$ cat src/rtl/fp_add_issue_queue.sv
// fp_add_issue_queue: credit-based valid/ready wrapper around a fixed-latency,
// non-stallable FP adder. Requests are issued to the adder only while a
// result slot is guaranteed. Results and tags are captured in an in-order
// show-ahead FIFO and handed to the consumer.
//
//   state    | meaning
//   ---------+---------------------------------------------------------------
//   ST_DRAIN | after reset: no issue, done tokens dropped, LATENCY cycles
//   ST_RUN   | normal issue/capture; left only through reset
module fp_add_issue_queue #(
  parameter int LATENCY = 14,
  parameter int DEPTH   = 16,
  parameter int TAG_W   = 7
) (
  input  logic             clock,
  input  logic             reset,
  input  logic             req_valid,
  output logic             req_ready,
  input  logic [31:0]      req_a,
  input  logic [31:0]      req_b,
  input  logic [TAG_W-1:0] req_tag,
  output logic [TAG_W:0]   fpu_go,
  output logic [31:0]      fpu_a,
  output logic [31:0]      fpu_b,
  input  logic [TAG_W:0]   fpu_done,
  input  logic [31:0]      fpu_result,
  output logic             resp_valid,
  input  logic             resp_ready,
  output logic [31:0]      resp_result,
  output logic [TAG_W-1:0] resp_tag,
  output logic             overflow
);

  localparam int AW  = $clog2(DEPTH);
  localparam int CW  = AW + 1;
  localparam int DCW = $clog2(LATENCY + 1);
  localparam int EW  = TAG_W + 32;

  typedef enum logic {ST_DRAIN, ST_RUN} state_t;

  state_t         state_q;
  logic [DCW-1:0] drain_cnt_q;
  logic [CW-1:0]  credits_q, credits_d;
  logic [CW-1:0]  count_q, count_d;
  logic [AW-1:0]  wr_ptr_q, rd_ptr_q;
  logic           overflow_q;
  logic [EW-1:0]  mem_q [DEPTH];

  logic run;
  logic accept;
  logic pop;
  logic push;
  logic full;
  logic write_en;

  // Issue side: accept only in RUN with a free credit; token goes out same cycle.
  always_comb begin
    run       = (state_q == ST_RUN) && !reset;
    req_ready = run && (credits_q != '0);
    accept    = req_valid && req_ready;
    fpu_go    = accept ? {req_tag, 1'b1} : '0;
    fpu_a     = req_a;
    fpu_b     = req_b;
  end

  // FIFO control: show-ahead head, push on done token, full-with-pop is legal.
  always_comb begin
    resp_valid  = (count_q != '0);
    resp_result = mem_q[rd_ptr_q][31:0];
    resp_tag    = mem_q[rd_ptr_q][EW-1:32];
    pop         = resp_valid && resp_ready;
    full        = (count_q == CW'(DEPTH));
    push        = run && fpu_done[0];
    write_en    = push && (!full || pop);
    count_d     = count_q;
    if (write_en && !pop) begin
      count_d = count_q + 1'b1;
    end else if (!write_en && pop) begin
      count_d = count_q - 1'b1;
    end
  end

  // Credit return happens on pop, not on capture, so an in-flight op always owns a slot.
  always_comb begin
    credits_d = credits_q;
    if (accept && !pop) begin
      credits_d = credits_q - 1'b1;
    end else if (pop && !accept) begin
      credits_d = credits_q + 1'b1;
    end
  end

  // Drain FSM: flushes tokens still inside the un-resettable adder.
  always_ff @(posedge clock) begin
    if (reset) begin
      state_q     <= ST_DRAIN;
      drain_cnt_q <= '0;
    end else begin
      case (state_q)
        ST_DRAIN: begin
          if (drain_cnt_q == DCW'(LATENCY - 1)) begin
            state_q <= ST_RUN;
          end else begin
            drain_cnt_q <= drain_cnt_q + 1'b1;
          end
        end
        default: state_q <= ST_RUN;
      endcase
    end
  end

  // Credits, pointers, occupancy and the sticky overflow flag.
  always_ff @(posedge clock) begin
    if (reset) begin
      credits_q  <= CW'(DEPTH);
      count_q    <= '0;
      wr_ptr_q   <= '0;
      rd_ptr_q   <= '0;
      overflow_q <= 1'b0;
    end else begin
      credits_q <= credits_d;
      count_q   <= count_d;
      if (write_en) begin
        wr_ptr_q <= wr_ptr_q + 1'b1;
      end
      if (pop) begin
        rd_ptr_q <= rd_ptr_q + 1'b1;
      end
      if (push && full && !pop) begin
        overflow_q <= 1'b1;
      end
    end
  end

  // Result storage; with full+pop the write lands in the slot being vacated.
  always_ff @(posedge clock) begin
    if (write_en) begin
      mem_q[wr_ptr_q] <= {fpu_done[TAG_W:1], fpu_result};
    end
  end

  assign overflow = overflow_q;

endmodule

$ cat config.mk
export PLATFORM = asap7
export DESIGN_NAME = fp_add_issue_queue
export DESIGN_NICKNAME = d
export VERILOG_FILES = /design/src/rtl/fp_add_issue_queue.sv
export SDC_FILE = /design/constraint.sdc
export NUM_CORES = 1
export LEC_CHECK = 0
export BUFFER_PORTS_ARGS = -buffer_cell BUFx2_ASAP7_75t_R
export CORE_MARGIN = 3
export CORE_UTILIZATION = 45
export CORNER = BC
export CTS_BUF_LIST = BUFx16f_ASAP7_75t_R
export DETAILED_ROUTE_END_ITERATION = 8
export PLACE_DENSITY = 0.64
export SLEW_MARGIN = 0
export SYNTH_ARGS = -nofsm -noshare
export SYNTH_HDL_FRONTEND = slang
export SYNTH_SLANG_ARGS = --single-unit
$ cat constraint.sdc
# times in ps, capacitances in fF
create_clock -name clock -period 526 [get_ports clock]
set_clock_uncertainty 10 [all_clocks]
set_input_delay 26.3 -clock clock [delete_from_list [all_inputs] [get_ports clock]]
set_output_delay 26.3 -clock clock [all_outputs]
set_load 5 [all_outputs]
# Word-level counts from Yosys, hierarchy flattened
# Memory sizes are Yosys's and may differ from the RTL's. A register that Yosys moved wholly into a read port is not among the register bits.
# Index checks and enable logic that the tools add are counted.
# W data, S select, Z words.
# word_totals
register_bits,24
ram_bits,624
inputBits,115
word_cells,53
n_memories,1
# memory_table
memory,words,width,rd,rd_clocked_by_memory_dff,wr,line,source
mem_q,16,39,1,1,1,47,logic [EW-1:0] mem_q [DEPTH];
# op_classes
n_addsub,7
n_eq_ne,2
mux,11
bitwise_logic,2
n_reduce_logical,23
# ops
op,n
$mux W5,4
$add A4 B1 Y4 const B,3
$logic_and A1 B1 Y1,12
$add A5 B1 Y5 const B,2
$reduce_bool A5 Y1,2
$sub A5 B1 Y5 const B,2
$mux W4,2
$mux W8,1
$eq A5 B5 Y1 const B,1
$logic_not A1 Y1,5
$eq A4 B4 Y1 const B,1
$mux W1,4
$reduce_bool A2 Y1,2
$not A1 Y1,2
$reduce_and A2 Y1,1
$logic_or A1 B1 Y1,1

# Logic depth before layout (Yosys ltp)
# depth
word_depth,8
depth_mapped,12
mapped_depth_nobuf,9

# Least setup slack after synthesis
# OpenSTA, ideal clock, no wires.
# synth_path
path_kind,register to register
startpoint,register credits_q[3]
endpoint,register credits_q[3]
arrival_time_ps,263.9
setup_slack_ps,236.7
path_stages_with_launch,11
path_buffers,1
synth_period_minus_slack_ps,289.3
path_cell_list,DFFHQNx1 AND5x1 NOR3x1 BUFx2 AND2x2 FAx1 INVx1 FAx1 NOR3x1 OR3x1 AOI21x1
# synth_between
elab_chain_cells,6
elab_cells_between_ends,11
classes_between,add/sub: 2; mux: 2; reduce/logical: 7
# synth_rtl
element,line,source
"start, declared",43,"logic [CW-1:0] credits_q, credits_d;"
"start signal, assigned",115,credits_q <= CW'(DEPTH);
"start signal, assigned",121,credits_q <= credits_d;
$reduce_bool A5 Y1 (*),59,req_ready = run && (credits_q != '0);
$logic_and A1 B1 Y1 (*),59,
$logic_and A1 B1 Y1 (*),60,accept = req_valid && req_ready;
net accept,50,logic accept;
$logic_not A1 Y1,88,end else if (pop && !accept) begin
$logic_and A1 B1 Y1,88,
$reduce_bool A2 Y1 (no line),-,
# Mark *: on every way through the listed nets, which the timed path passes. The rest lies on a longest branch. The select of a mux whose other input is x is not followed.
# A chain may end at the register's enable or synchronous reset.

==> results.md <==
* Status: complete, no violations
* CP Data Arrival Time at 441 ps
* Clk sink count at 652
* Root buf cell: BUFx16f
* Port buffer count at 100
* DP HPWL at approximately 5300 um
* Area growth, synth to finish at 2.29%
* Hold Crit Class: in -> reg
* Core box area at ~1000 um2
* WL M2 at 4090 um
* Adder-cell area share of the yosys netlist at 0.180%
* Post-synthesis xor/xnor area fraction at 0.353%
* GR Overflow Total at 0
* Post-detailed-route count of antenna-violating nets at 0
* Vias post-DR at 29018
* Final setup fails at 0
* # IOs at around 230
* Mean post-synth cell area at between 0.1 and 0.15 um2
* Wire length on M4 at 691 um
* Total setup buffers inserted after CTS at 0
* Clock Latency Late Sink at 65 ps
* Main area contributors after synthesis: DFFHQNx1 42%, NAND2x1 9.2%, AO21x1 9.0%
* Power Dens Cells at 10200 nW/um2
* Initial drt markers at 731
* Area of the mapped netlist at approximately 450 um2
* Vias in the first global route at 25369
* First-pass GRT wire length at 14100 um
* Largest family of logic cells by synthesized area: compound AO/OA/AOI/OAI gates
* Clock Path Buffers at 3
* M3 WL at 4290 um
* DRT Wirelength at 9260 um
* Die height at 37.8 um
* Fin Setup TNS at 0 ps
* Worst vdd ir at between 4 and 5 mV
* TritonCTS clock tree: done
* H-tree levels at 2
* Crit path capture type: output pin
* Post-synthesis sequential area ratio at 41.9%
* Fmax at 2.09 GHz
* Clock transition at the registers of the reported paths at around 17 ps
* Rows at between 100 and 150
* All-layer global routing usage at 7.53%
* Synth Instances at roughly 3600
* RSZ-0062 raised after global routing: no
* Leakage at 324 nW
* Max Slew Vio Count at 0
* R2r setup slk at 140 ps
* Synthesized flop and latch total at 652
* Clock period minus final worst setup slack at 477 ps
* Synth area leader: DFFHQNx1
* Crit share post-route at 90.8%
* Worst-Margin Slew at 306 ps
* Final hold vios at 0
* Die area at 1430 um2
* Crit Path Class: reg -> out
* GP Congestion at 0.536
* Ant diodes at 0
* Pwr Total at approximately 0.0048 W
* Max-cap violation count at 0
* DRC Markers at 0
* Max FO, Critical Path at 109
* Final Cell Area at 464 um2
* Share of cells above drive strength 1 at 27.4%
* Via density at 7.58
* Synth top area share at 41.9%
* Setup crit start kind: flip-flop
* Dpl cell area at 441 um2
* Highest routed metal layer: M6
* Routed WL per cell at 2.42 um
* Fraction of the mapped netlist area in simple logic gates at 22.3%
* DIE WIDTH at 37.8 um
* Final nets at 3631
* Final Hold Slack at about 4.4 ps
* Max transition margin at 4.50%
* Post-synthesis compound-gate area fraction at 24.8%
* Num CTS Buffers at 35
* Pin count of the biggest net entering global routing at 110
* Critical path required time at a little under 500 ps
* Cell variety after synth at 34
* Initial core utilization at 45.7%
* DR pass1 iterations at 4
* Synth Net Count at between 3000 and 4000
* Syn. warnings at 1
[cells by family (layout without fill, tap and decap cells)]
family	Yosys count	after routing
XOR/XNOR	10	10
buffers and inverters	685	614
adder cells (fa/ha/maj)	4	4
AND/OR/NAND/NOR	1143	1143
AO/OA/AOI/OAI	1115	1115
flip-flops	652	652
[final cells by class]
type,count,area [um2]
multi-input combinational,2272,217
clock buffer,44,14.1
tap,291,8.49
fill,5011,528
sequential,652,190
timing repair buffer,250,20.1
clock inverter,19,1.52
inverter,301,13.2
[registers in the layout, indices dropped and copies added (netlist names), named ones only]
signal and cells:
count_q 5, rd_ptr_q 4, drain_cnt_q 4, wr_ptr_q 4, overflow 1, mem_q 624, credits_q 5, state_q 1
[per-stage QoR]
stage | std cells | util [%] | setup WS, ps
3_3_place_gp | 3666 | 44.5 | 157
5_1_grt | 3829 | 46.8 | 59.1
4_1_cts | 3829 | 46.8 | 99.4
3_5_place_dp | 3666 | 44.5 | 152
2_1_floorplan | 3609 | - | 237
6_report | 3829 | 46.8 | 48.6
[power by group]
part / internal, W / total [W] / switching (W)
Sequential: 0.00190 / 0.00195 / 0.0000484
Clock: 0.000777 / 0.00147 / 0.000693
Combinational: 0.000624 / 0.00134 / 0.000713
[worst max-delay path, cell delays in order (launching register included)]
cell	delay (ps)
DFFHQNx3	83
BUFx6f	41
OA211x2	67
OR3x1	23
AND3x1	13
AO21x1	17
BUFx2	20
[synthesized netlist by cell type]
cell	number
AND5x1	3
NOR3x1	2
OA211x2	279
FAx1	4
AO211x2	1
XOR2x2	3
BUFx4f	7
BUFx12f	18
AO21x1	465
XNOR2x2	7
BUFx2	293
AO221x1	1
BUFx3	40
NAND3x1	1
BUFx6f	26
AND4x1	9
OR4x1	2
OA33x2	1
OR3x1	84
NAND2x1	479
NOR2x1	441
INVx1	301
OAI21x1	81
AND2x2	20
AOI211x1	1
AND3x1	49
AND5x2	4
OA21x2	198
AO21x2	86
OR5x1	6
OR2x2	43
OA22x2	1
DFFHQNx1	652
AOI21x1	1
[metal layers]
metal / up-vias / track usage, %
M7: - / 0
M4: 197 / 1.65
M5: 32 / 1.26
M2: 16112 / 18.9
M3: 1114 / 14.6
M6: 0 / 0.0760
M1: 11563 / -
[final timing paths]
kind / start / to / cells past startpoint
worst max register to register: count_q[1]$_SDFFE_PP0P_ / mem_q[8][25]$_DFFE_PP_ / 6
worst min-delay path: fpu_result[12] / mem_q[0][12]$_DFFE_PP_ / 4
worst max-delay path: flip-flop / resp_result[20] / 6
worst min register to register: mem_q[15][2]$_DFFE_PP_ / mem_q[15][2]$_DFFE_PP_ / 1
[repair_timing]
action	4_1_cts	5_1_grt
endpoints found under the hold margin	631	0
resized for setup	0	0
hold buffers	100	0
[cells in the final DEF (no fill, tap or decap), types with 4 or more instances in the layout]
cell type | netlist | routed
INVx3 | 0 | 8
OR3x1 | 84 | 84
INVx2 | 0 | 8
AND4x2 | 0 | 6
INVx1 | 301 | 301
AO21x1 | 465 | 465
OA21x2 | 198 | 198
BUFx3 | 40 | 31
OR5x2 | 0 | 4
AO21x2 | 86 | 86
AND5x2 | 4 | 4
DFFHQNx1 | 652 | 649
OAI21x1 | 81 | 81
FAx1 | 4 | 4
OR2x2 | 43 | 43
XNOR2x2 | 7 | 7
NOR2x1 | 441 | 441
BUFx2 | 293 | 200
NAND2x1 | 479 | 479
OA211x2 | 279 | 279
AND3x1 | 49 | 47
AND2x2 | 20 | 20
BUFx6f | 26 | 19
BUFx16f | 0 | 44
(Power assumes the default switching activity.)
